[src/rtl/clock_sequencer.sv]
// ============================================================================
//  Module   : clock_sequencer
//  Purpose  : Post-MMCM reset sequencer and 8/4 MHz clock-enable generator
//             for the 56 MHz domain. Synchronises the MMCM lock flag, holds
//             the core in reset for HOLD cycles after lock, re-enters the
//             hold on a soft-reset request, and produces single-cycle
//             enable strobes in place of derived clocks.
//  Revision : 1.0 - initial release
// ============================================================================
`default_nettype none

module clock_sequencer #(
    parameter int HOLD = 1024,  // cycles spent in HOLD before ready rises
    parameter int DIV  = 7      // 8 MHz divide ratio from 56 MHz
) (
    input  logic clock,
    input  logic reset,         // asynchronous, active-low
    input  logic locked,        // MMCM lock flag, asynchronous to clock
    input  logic request,       // soft-reset pulse, synchronous to clock
    output logic ready,
    output logic ce8p,
    output logic ce8n,
    output logic ce4p,
    output logic ce4n
);

    localparam int HW = $clog2(HOLD) + 1;
    localparam int PW = $clog2(2 * DIV);

    localparam logic [HW-1:0] HC_LAST = HW'(HOLD - 1);
    localparam logic [PW-1:0] PH_LAST = PW'(2 * DIV - 1);
    localparam logic [PW-1:0] PH_DIV  = PW'(DIV);
    localparam logic [PW-1:0] PH_HALF = PW'(DIV / 2);

    typedef enum logic [1:0] {
        ST_WAIT = 2'd0,
        ST_HOLD = 2'd1,
        ST_RUN  = 2'd2
    } state_t;

    state_t        state;
    state_t        state_nx;
    logic          s1;
    logic          s2;
    logic [HW-1:0] hc;
    logic [HW-1:0] hc_nx;
    logic [PW-1:0] ph;
    logic [PW-1:0] ph_nx;
    logic [PW-1:0] ph_mod;
    logic          active;
    logic          ready_nx;
    logic          ce8p_nx;
    logic          ce8n_nx;
    logic          ce4p_nx;
    logic          ce4n_nx;

    // Two-flop synchroniser for the asynchronous lock flag
    always_ff @(posedge clock or negedge reset) begin
        if (!reset) begin
            s1 <= 1'b0;
            s2 <= 1'b0;
        end else begin
            s1 <= locked;
            s2 <= s1;
        end
    end

    // State, counters and registered outputs
    always_ff @(posedge clock or negedge reset) begin
        if (!reset) begin
            state <= ST_WAIT;
            hc    <= '0;
            ph    <= '0;
            ready <= 1'b0;
            ce8p  <= 1'b0;
            ce8n  <= 1'b0;
            ce4p  <= 1'b0;
            ce4n  <= 1'b0;
        end else begin
            state <= state_nx;
            hc    <= hc_nx;
            ph    <= ph_nx;
            ready <= ready_nx;
            ce8p  <= ce8p_nx;
            ce8n  <= ce8n_nx;
            ce4p  <= ce4p_nx;
            ce4n  <= ce4n_nx;
        end
    end

    // Next-state, hold counter, phase counter and strobe decode
    always_comb begin
        state_nx = state;
        hc_nx    = hc;

        case (state)
            ST_WAIT: begin
                hc_nx = '0;
                if (s2) begin
                    state_nx = ST_HOLD;
                end
            end
            ST_HOLD: begin
                // Lock loss outranks everything; a request outranks the
                // terminal count so a late request still restarts the hold.
                if (!s2) begin
                    state_nx = ST_WAIT;
                    hc_nx    = '0;
                end else if (request) begin
                    hc_nx = '0;
                end else if (hc == HC_LAST) begin
                    state_nx = ST_RUN;
                    hc_nx    = '0;
                end else begin
                    hc_nx = hc + 1'b1;
                end
            end
            ST_RUN: begin
                if (!s2) begin
                    state_nx = ST_WAIT;
                    hc_nx    = '0;
                end else if (request) begin
                    state_nx = ST_HOLD;
                    hc_nx    = '0;
                end
            end
            default: begin
                state_nx = ST_WAIT;
                hc_nx    = '0;
            end
        endcase

        // Strobes and phase only run while in HOLD/RUN and not about to
        // drop to WAIT, so everything is already quiet on WAIT entry.
        active = (state != ST_WAIT) && (state_nx != ST_WAIT);

        if (!active) begin
            ph_nx = '0;
        end else if (ph == PH_LAST) begin
            ph_nx = '0;
        end else begin
            ph_nx = ph + 1'b1;
        end

        ph_mod   = (ph >= PH_DIV) ? (ph - PH_DIV) : ph;
        ce8p_nx  = active && (ph_mod == '0);
        ce8n_nx  = active && (ph_mod == PH_HALF);
        ce4p_nx  = active && (ph == '0);
        ce4n_nx  = active && (ph == PH_DIV);
        ready_nx = (state_nx == ST_RUN);
    end

endmodule

`default_nettype wire

[config.mk]
export PLATFORM = ihp-sg13g2
export DESIGN_NAME = clock_sequencer
export DESIGN_NICKNAME = d
export VERILOG_FILES = /design/src/rtl/clock_sequencer.sv
export SDC_FILE = /design/constraint.sdc
export NUM_CORES = 1
export LEC_CHECK = 0
export BUFFER_PORTS_ARGS = -buffer_cell sg13g2_buf_2
export CORE_MARGIN = 35
export CORE_UTILIZATION = 45
export DETAILED_ROUTE_END_ITERATION = 10
export SYNTH_ARGS = -nofsm -noshare
export SYNTH_HDL_FRONTEND = slang
export SYNTH_SLANG_ARGS = --single-unit
[constraint.sdc]
create_clock -name clock -period 2.8 [get_ports clock]
set_clock_uncertainty 0.2 [all_clocks]
set_input_delay 0.14 -clock clock [delete_from_list [all_inputs] [get_ports clock]]
set_output_delay 0.14 -clock clock [all_outputs]
set_load 0.02 [all_outputs]
* Word-level counts from Yosys, hierarchy flattened
Index checks and enable logic that the tools add are counted.
** Operators by class
- Add/subtract/negate cells :: 3
- Multipliers :: 0
- Div/mod/pow operators :: 0
- $lt $le $gt $ge :: 1
- Equality and inequality tests :: 8
- Shifts and indexed selects :: 0
- Muxes and demuxes :: 16
- Bitwise gates (word level) :: 0
- Reduce and logical (&&, ||, !) cells :: 10
** Operator list (count)
- 11-bit 2-to-1 mux :: 5
- 11-bit case mux with 2 select lines :: 1
- 2-bit 2-to-1 mux :: 6
- 4-bit 2-to-1 mux :: 3
- 11-bit by 1-bit adder with 11-bit output, second input constant :: 1
- 11-bit by 10-bit equality test with 1-bit output, second input constant :: 1
- 4-bit logical NOT :: 2
- 2-bit case mux with 3 select lines :: 1
- 1-bit logical AND :: 5
- 4-bit by 1-bit adder with 4-bit output, second input constant :: 1
- 2-bit equality test, second input constant :: 2
- 4-bit by 2-bit equality test with 1-bit output, second input constant :: 1
- 4-bit by 3-bit equality test with 1-bit output, second input constant :: 1
- 4-bit equality test, second input constant :: 1
- 4-bit by 3-bit greater-or-equal comparator with 1-bit output, second input constant :: 1
- 2-bit nonzero test :: 2
- 4-bit by 3-bit subtractor with 4-bit output, second input constant :: 1
- 3-bit != test, second input constant :: 1
- 2-bit by 1-bit equality test with 1-bit output, second input constant :: 1
- 2-bit logical NOT :: 1
** Storage, ports and cells
- Flip-flop bits (word level) :: 24
- Bits in latches :: 0
- RAM bits :: 0
- ROM bits :: 0
- Input port bits :: 4
- Output and inout port bits :: 5
- Word-level logic and storage cells :: 48
- Memories :: 0

* Depth between registers and ports, before layout
Gate-level depths: netlist of run 1.
- Depth in word-level cells :: 8
- Mapped depth :: 4
- Gate-level depth less buffers :: 4

* Worst setup path before layout of run 1
OpenSTA, ideal clock, no wires.
- Kind :: register -> register
- Start :: register hc[2]
- End :: register ready
- Setup time :: 123 ps
- Arrival time :: 871 ps
- Data required time :: 2477 ps
- Slack :: 1606 ps
- Stages on the path, launching flop included :: 5
- Path buffers :: 0
- Clock period less this slack :: 1194 ps
- Path through :: dfrbpq_1 -> and3_2 -> nand4_1 -> or4_1 -> a21oi_2
** On the way
- Cells in the longest elaborated chain, start to end :: 6
** RTL lines
- start: declaration :: line 45 : logic [HW-1:0] hc;
- start signal: assignment :: line 81 : hc <= hc_nx;
- 11-bit by 10-bit equality test with 1-bit output :: line 111 : end else if (hc == HC_LAST) begin
- 2-bit 2-to-1 mux :: line 111
- 2-bit 2-to-1 mux :: line 109 : end else if (request) begin
- 2-bit 2-to-1 mux :: line 106 : if (!s2) begin
- 2-bit case mux with 3 select lines :: line 96 : case (state)
- 2-bit equality test :: line 150 : ready_nx = (state_nx == ST_RUN);
- named net ready_nx :: line 51 : logic ready_nx;
- end signal: assignment :: line 83 : ready <= ready_nx;
- end: declaration :: line 20 : output logic ready,
The timed path passes the listed nets, and every way through them passes these cells.
A chain may end at the register's enable or synchronous reset.

* Worst setup path in the final report of run 1
- Start :: input port request
- End :: register hc[6]
** On the way
- Cells in the longest elaborated chain, start to end :: 3
- Elaborated cells between the ends (all ways) :: 4
- Those cells by class :: 1 x eq/ne; 3 x mux
** RTL lines
- start: declaration :: line 19 : input logic request,
- 11-bit 2-to-1 mux :: line 109
- 11-bit 2-to-1 mux :: line 106
- 11-bit case mux with 2 select lines :: line 96
Parallel ways exist; a longest one is shown, timed or not.

==> results.tsv, run 1 <==
metric	value	unit
place_area	2080	sq um
final_common_cell	dfrbpq_1	
final_cells	132	
maxCapViolCount	0	
synth_comb_area_leader	simple AND/OR/NAND/NOR gates	
p_total	0.574	mW
cts_made_buffers	5	
die-area	18700	sq um
netlist_instances	113	
nWellTaps	0	
min_from	s1	
grt_max_degree	9	
diodes	0	
outcome	completed	
path_class	in -> reg	
dr.pass1.iters	4	
grt_pass1_vias	839	
avgSynthCellArea	17.7	sq um
critPathLaunch	request	
powerDensity	263	nW/um^2
cts.sinks	23	
grt_pass1_wl	4680	um
synth-seq-area-share	56.5	%
cp.required	2.68	ns
cts_setup_buffers	0	
wl_metal4	5	um
worstPathCellList	dlygate4sd3_1 -> buf_2 -> nand2b_2 -> o21ai_1 -> nor3_1 -> mux2_1	
cts_tree	done	
critPathTopFamily	buffers and inverters	
synth_mux_area_share	2.73	%
synth-compound-area-share	11.5	%
fp.dieW	137	um
post-route-period-util	47.9	%
p_leak	123	nW
vias	838	
final.setup.tns	0	ns
finalInstanceArea	2180	sq um
crit_buf_inv	2	
syn_to_final_growth	9.36	%
routed_wl	2970	um
synth_area	2000	sq um
hold_viol	0	
yosysWarningCount	1	
yosysUniqueCellTypes	29	
initial_utilization	49.8	%
post-place-ws	1.51	ns
dp.cells	123	
post_drt_wl_per_cell	22.5	um
antenna_left	0	
grt_overflow	0	
clk_latency	0.20	ns
place.gp.congestion	0.485	
fillCellCount	223	
final_cell_mix	23 x dfrbpq_1, 13 x buf_2, 11 x a21oi_1	
wl_metal2	1450	um
cts_htree_levels	2	
dp_hpwl	2220	um
ys_ff_latch	23	
io_buffers	8	
yosys.area_share.xor_xnor	2.18	%
drive_gt1_share	14.4	%
drv_slew	0	
drc_errors	0	
utilization	54.5	%
cp.arrival	1.22	ns
worst_pin_slew	0.365	ns
rows	16	
drv_fanout	0	
antenna_found_initial	0	
seqCellArea	1130	sq um
wl_metal3	1510	um
startpoint_type	primary input	
drt-vias-per-instance	6.35	
hold_path_class	reg -> reg	
grt_use_total	2.31	%
clock.fmax	0.746	GHz
layout_setup_ws	1.46	ns
ys.flop_type	dfrbpq_1	
max_slew_margin	85.5	%
post-route-min-period	1.34	ns
ios	9	
synthSimpleGateAreaFrac	24.1	%
synthesis.nets	117	
slowest_delay	0.36	ns
cts-root-buf	buf_2	
critPathCaptureType	flip-flop	
grt_setup_unrepaired	false	
fp.dieH	137	um
timing.hold.ws	0.00482	ns
setup_viol	0	
nets	137	
cp_max_fo	6	
r2r-start	hc[2]	
critical-path-slowest-cell	dlygate4sd3_1	
drtIter0Drc	61	
ctsLongestPathBuffers	2	
multi_input_area	809	sq um
clk_pin_slew	0.06	ns
core-area	4010	sq um
peakVddDrop	1.19	mV
[area by class of cell]
class / count / share of cell area [%]
multi-input cells: 80 / 37.1
repair buffers: 16 / 7.23
inverters: 7 / 1.75
flip-flops and latches: 23 / 51.6
clock inverters: 1 / 0.249
clock buffers: 5 / 2.08
[worst register-to-register path: cells and delay by family, from the launching register on]
kind	cells	stage delay (ns)
flops	1	0.25
simple gates	3	0.68
compound gates	1	0.07
[cell families after synthesis]
family | Yosys count
compound gates | 23
xor+xnor | 3
buf+inv | 10
flops | 23
mux | 3
simple gates | 51
[synth_stat cells, types with 2 or more instances]
master    count  area share (%)
nor2b_1       4             1.8
nand4_1       2             1.1
and2_1        3             1.4
and3_2        2             1.3
nand3_1       4             1.8
a21oi_2       2             1.5
nor4_1        2             1.1
nand2b_1      4             1.8
xnor2_1       2             1.5
inv_1         7             1.9
buf_1         3             1.1
o21ai_1       7             3.2
mux2_1        3             2.7
nor2_1        8             2.9
nand2_1       7             2.5
a21oi_1      11             5.0
nor3_1        8             3.6
dfrbpq_1     23              56
[state kept, by name, summed over array words and instances, names as in the netlist]
signal,count
ce4n,1
s1,1
ready,1
state,1
ce4p,1
s2,1
ph,4
ce8p,1
ce8n,1
hc,11
[final timing paths]
path / slack, ns / end / cells after the start
min in group asynchronous: 0.28 / ready / 2
setup / recovery: 1.46 / hc[6] / 6
hold reg to reg: 0.005 / s2 / 0
max in group asynchronous: 1.83 / ce4n / 3
setup reg to reg: 1.49 / ready / 4
hold / removal: 0.005 / s2 / 0
[layer usage]
metal / GRT usage [%] / up-vias / part of all wire, %
Metal5: 0 / - / 0
Metal4: 0 / 0 / 0.17
Metal3: 4.34 / 4 / 51
Metal2: 4.92 / 385 / 49
Metal1: - / 449 / -
[where the power goes]
group / switching [mW] / total, mW / internal [mW]
clock network: 0.0655 / 0.102 / 0.0368
logic: 0.0140 / 0.0239 / 0.00990
registers: 0.00293 / 0.448 / 0.445
[repair_timing]
action,4_1_cts,5_1_grt
hold buffers,3,0
endpoints found under the hold margin,5,0
resized for setup,0,0
No activity file was read; power rests on OpenSTA's default activity.
==> run 2: changes to the inputs <==
==> constraint.sdc (replaced) <==
create_clock -name clock -period 1.3 [get_ports clock]
set_clock_uncertainty 0.2 [all_clocks]
set_input_delay 0.065 -clock clock [delete_from_list [all_inputs] [get_ports clock]]
set_output_delay 0.065 -clock clock [all_outputs]
set_load 0.02 [all_outputs]
==> run 2 against run 1 <==
Against the previous run: total power rose by 120%; combinational power up 130%; register-to-register slack got worse by 1.4 ns; worst setup slack worse by 1.4 ns; non-clock buffer count rose by 7; sequential cell count unchanged; routed wire length increased by 5.6%; via count increased by 3.6%; die area unchanged; clock-buffer cell count stayed put; sequential share of layout area is 1.4 points lower; clock power is 110% higher; critical path type is now reg -> reg; critical endpoint is now hc[7]; highest routed layer unchanged.
==> results.tsv, run 2 (synthesis results as in run 1) <==
metric	value	unit
outcome	completed	
cp.arrival	1.11	ns
min_from	s1	
dp_hpwl	2390	um
nWellTaps	0	
hold_depth	0	
cts_htree_levels	2	
critPathCaptureType	flip-flop	
grt_max_degree	9	
grt_use_total	2.37	%
grt_pass1_wl	4960	um
wl_metal3	1520	um
nets	144	
setup_viol	0	
r2r_cells	5	
cts_made_buffers	5	
final.setup.tns	0	ns
die-area	18700	sq um
cts_tree	done	
diodes	0	
path_class	reg -> reg	
post-route-min-period	1.24	ns
drv_fanout	0	
critPathLaunch	ready	
hold_viol	0	
fp.dieW	137	um
wl_metal4	84	um
drtIter0Drc	39	
largest_register	hc	
largest_reg_flops	11	
rows	16	
ios	9	
dr.pass1.iters	4	
antenna_left	0	
core-area	4010	sq um
clock.fmax	0.809	GHz
cts-root-buf	buf_2	
finalInstanceArea	2240	sq um
reg2reg_slack	0.06	ns
rr_endpoint	hc[7]	
cp_max_fo	7	
powerDensity	550	nW/um^2
final_cell_mix	23 x dfrbpq_1, 13 x buf_2, 11 x a21oi_1, 11 x buf_1	
fp.dieH	137	um
syn_to_final_growth	12.5	%
initial_utilization	49.8	%
drv_slew	0	
worst_pin_slew	0.252	ns
drive_gt1_share	15.1	%
p_leak	116	nW
peakVddDrop	3.21	mV
antenna_found_initial	0	
cts.sinks	23	
vias	868	
maxCapViolCount	0	
io_buffers	8	
cp.required	1.17	ns
ctsLongestPathBuffers	2	
grt_setup_unrepaired	false	
startpoint_type	flip-flop	
drt-vias-per-instance	6.24	
min_to	s2	
wl_metal2	1530	um
r2r-start	ready	
max_slew_margin	90.0	%
grt_pass1_vias	850	
clk_pin_slew	0.07	ns
place_area	2120	sq um
grt_overflow	0	
largestRegisters	hc x11, ph x4	
post-route-period-util	95.1	%
drc_errors	0	
hold_path_class	reg -> reg	
final_common_cell	dfrbpq_1	
clk_latency	0.19	ns
post_drt_wl_per_cell	22.6	um
routed_wl	3140	um
place.gp.congestion	0.484	
==> run 2: cell types whose count changed in the layout (fill, tap and decap cells not counted) <==
cell,delta
buf_1,+6
nor2b_1,-1
buf_4,+1
nor2b_2,+1
==> run 2: worst max path at each step <==
stage | slack (ns) | cells past startpoint | end
after floorplan | 0.11 | 4 | ready
after CTS | 0.02 | 3 | ce4p
final | 0.06 | 5 | hc[7]
after global routing | 0.01 | 5 | hc[7]
after detailed placement | 0.04 | 3 | ce4p
after global placement | 0.11 | 3 | ce8n
==> run 2: metrics by stage <==
step	utilization [%]	hold slack, ns	power, mW	cells	setup WS, ns
global route	56.0	0.0116	1.27	139	0.0110
detailed placement	52.9	-0.0424	1.03	128	0.0391
CTS	55.4	0.00480	1.24	137	0.0234
finish	56.0	0.00208	1.23	139	0.0640
global placement	52.9	-0.0417	1.03	128	0.108
floorplan	-	-0.103	1.01	113	0.106
==> run 2: worst max-delay path: stages, from the launching register on <==
cell	delay, ns
dfrbpq_1	0.26
nor2b_2	0.22
o21ai_1	0.10
buf_1	0.15
nor2_1	0.09
mux2_1	0.10
==> run 2: routing by layer <==
layer	track usage (%)	share of wire [%]
Metal3	4.27	48
Metal5	0	0
Metal2	5.32	49
Metal4	0	2.7
==> run 2: what timing repair did <==
| item | 4_1_cts | 5_1_grt |
|---|---|---|
| endpoints found under the setup margin | 0 | 10 |
| setup buffers | 0 | 2 |
| resized for setup | 0 | 1 |
| hold buffers | 3 | 0 |
| endpoints found under the hold margin | 7 | 0 |
==> run 2: report_power, final <==
part	switching, mW	internal [mW]	total (mW)
clock	0.135	0.0792	0.214
sequential	0.00711	0.959	0.966
combinational	0.0304	0.0243	0.0547
total	0.172	1.06	1.23
==> run 2: area by class of cell <==
class / instances / area (sq um)
Clock inverter: 1 / 5.44
Sequential cell: 23 / 1130
Inverter: 7 / 38.1
Fill cell: 235 / 1760
Clock buffer: 5 / 45.4
Timing Repair Buffer: 23 / 216
Multi-Input combinational cell: 80 / 813
==> run 3: changes to the inputs <==
--- a/config.mk
+++ b/config.mk
@@ -9,6 +9,7 @@
 export CORE_MARGIN = 35
 export CORE_UTILIZATION = 45
 export DETAILED_ROUTE_END_ITERATION = 10
+export PLACE_DENSITY = 0.67
 export SYNTH_ARGS = -nofsm -noshare
 export SYNTH_HDL_FRONTEND = slang
 export SYNTH_SLANG_ARGS = --single-unit
==> constraint.sdc (replaced) <==
create_clock -name clock -period 1.05 [get_ports clock]
set_clock_uncertainty 0.2 [all_clocks]
set_input_delay 0.0525 -clock clock [delete_from_list [all_inputs] [get_ports clock]]
set_output_delay 0.0525 -clock clock [all_outputs]
set_load 0.1 [all_outputs]
==> run 3 against run 2 <==
Against the previous run: the run now ends with negative setup slack unresolved; sequential share of layout area down 7.8 points; die area stayed put; largest power group unchanged; critical endpoint is now hc[6]; routed wire length rose by 16%; maximum frequency up 9.0%; design area is 19% higher; critical path type unchanged; utilization is 11 points higher.
==> results.tsv, run 3 (synthesis results as in run 1) <==
metric	value	unit
largest_reg_flops	11	
grt_max_degree	9	
worstPathCellList	nand2b_1 -> o21ai_1 -> buf_1 -> nor3_2 -> mux2_1	
fp.dieH	137	um
worst_pin_slew	0.224	ns
cts_tree	done	
path_class	reg -> reg	
place.gp.congestion	0.477	
final.setup.tns	-0.765	ns
drt-vias-per-instance	5.44	
peakVddDrop	8.07	mV
cp_max_fo	4	
io_buffers	8	
grt_pass1_vias	974	
setup_viol	17	
drv_slew	0	
antenna_found_initial	0	
largest_register	hc	
core-area	4010	sq um
layout_setup_ws	-0.0842	ns
dp_hpwl	2700	um
die-area	18700	sq um
clk_latency	0.19	ns
timing.hold.ws	0.00371	ns
drc_errors	0	
post-route-period-util	108	%
slowest_delay	0.22	ns
critical-path-slowest-cell	dfrbpq_2	
initial_utilization	49.8	%
cts_htree_levels	2	
powerDensity	598	nW/um^2
cts-root-buf	buf_2	
critPathCaptureType	flip-flop	
grt_overflow	0	
clock.fmax	0.882	GHz
p_total	1.60	mW
diodes	0	
vias	969	
ctsLongestPathBuffers	2	
drtIter0Drc	59	
drv_fanout	0	
outcome	complete, but fails checks	
fillCellCount	209	
hold_path_class	reg -> reg	
routed_wl	3650	um
cts_made_buffers	5	
largestRegisters	hc x11, ph x4	
violations	negative setup slack	
rows	16	
final_cell_mix	40 x buf_1, 23 x buf_2, 19 x dfrbpq_1	
post-route-min-period	1.13	ns
cp.required	0.93	ns
dr.pass1.iters	4	
syn_to_final_growth	34.0	%
nWellTaps	0	
final_common_cell	buf_1	
utilization	66.8	%
grt_setup_unrepaired	true	
nets	181	
maxCapViolCount	0	
clk_pin_slew	0.07	ns
ios	9	
fp.dieW	137	um
cts.sinks	23	
startpoint_type	flip-flop	
drive_gt1_share	30.3	%
max_slew_margin	91.1	%
antenna_left	0	
p_leak	95.4	nW
cp.arrival	1.02	ns
grt_use_total	2.68	%
hold_viol	0	
post_drt_wl_per_cell	20.5	um
grt_pass1_wl	5650	um
run 3: changes by cell type in the layout (fill, tap and decap cells not counted), sizes merged:
cell / delta
buf: +39
run 3: final cells by class:
type / instances / area [sq um] / share of cell area, %
clock buffer: 7 / 59.9 / 2.24
multi-input combinational: 80 / 925 / 34.6
sequential: 23 / 1130 / 42.4
clock inverter: 1 / 5.44 / 0.204
inverter: 7 / 38.1 / 1.42
timing repair buffer: 60 / 512 / 19.1
run 3: per-stage QoR:
| step | worst slack (ns) | cells | area [sq um] |
|---|---|---|---|
| CTS | -0.0696 | 173 | 2600 |
| global placement | -0.0305 | 158 | 2380 |
| finish | -0.0842 | 178 | 2670 |
| global route | -0.149 | 178 | 2670 |
| detailed placement | -0.0423 | 158 | 2380 |
| floorplan | -0.176 | 113 | 2030 |
run 3: routing by layer:
metal | vias up | wire length, um | global-route usage, %
Metal1 | 540 | - | -
Metal2 | 422 | 2210 | 6.99
Metal3 | 7 | 1420 | 4.05
Metal4 | 0 | 18 | 0
Metal5 | - | 0 | 0
run 3: report_power, final:
part           switching [mW]  internal (mW)
logic                  0.0602         0.0435
registers             0.00791           1.19
clock network           0.181          0.120
run 3: path summary, 6_finish.rpt:
path,startpoint,depth (start not counted),slack [ns],endpoint
min in group asynchronous,reset,2,0.21,s2
worst max register to register,state[0],5,-0.08,hc[6]
worst min register to register,s1,0,0.004,s2
max in group asynchronous,reset,3,0.23,ce8n
worst max-delay path,state[0],5,-0.08,hc[6]
worst min-delay path,s1,0,0.004,s2
run 3: what timing repair did:
action / in CTS / in global routing
endpoints found under the setup margin: 18 / 21
hold endpoints to repair: 4 / 0
hold buffers: 3 / 0
gates resized for setup: 19 / 6
setup buffers: 4 / 6
pin swaps: 5 / 7
run 3: worst max-delay path: cells and delay by family, from the launching register on:
kind | cells | cell delay, ns
buffers and inverters | 1 | 0.10
muxes | 1 | 0.18
and+or+nand+nor | 2 | 0.21
AOI/OAI and AO/OA | 1 | 0.11
DFF | 1 | 0.22
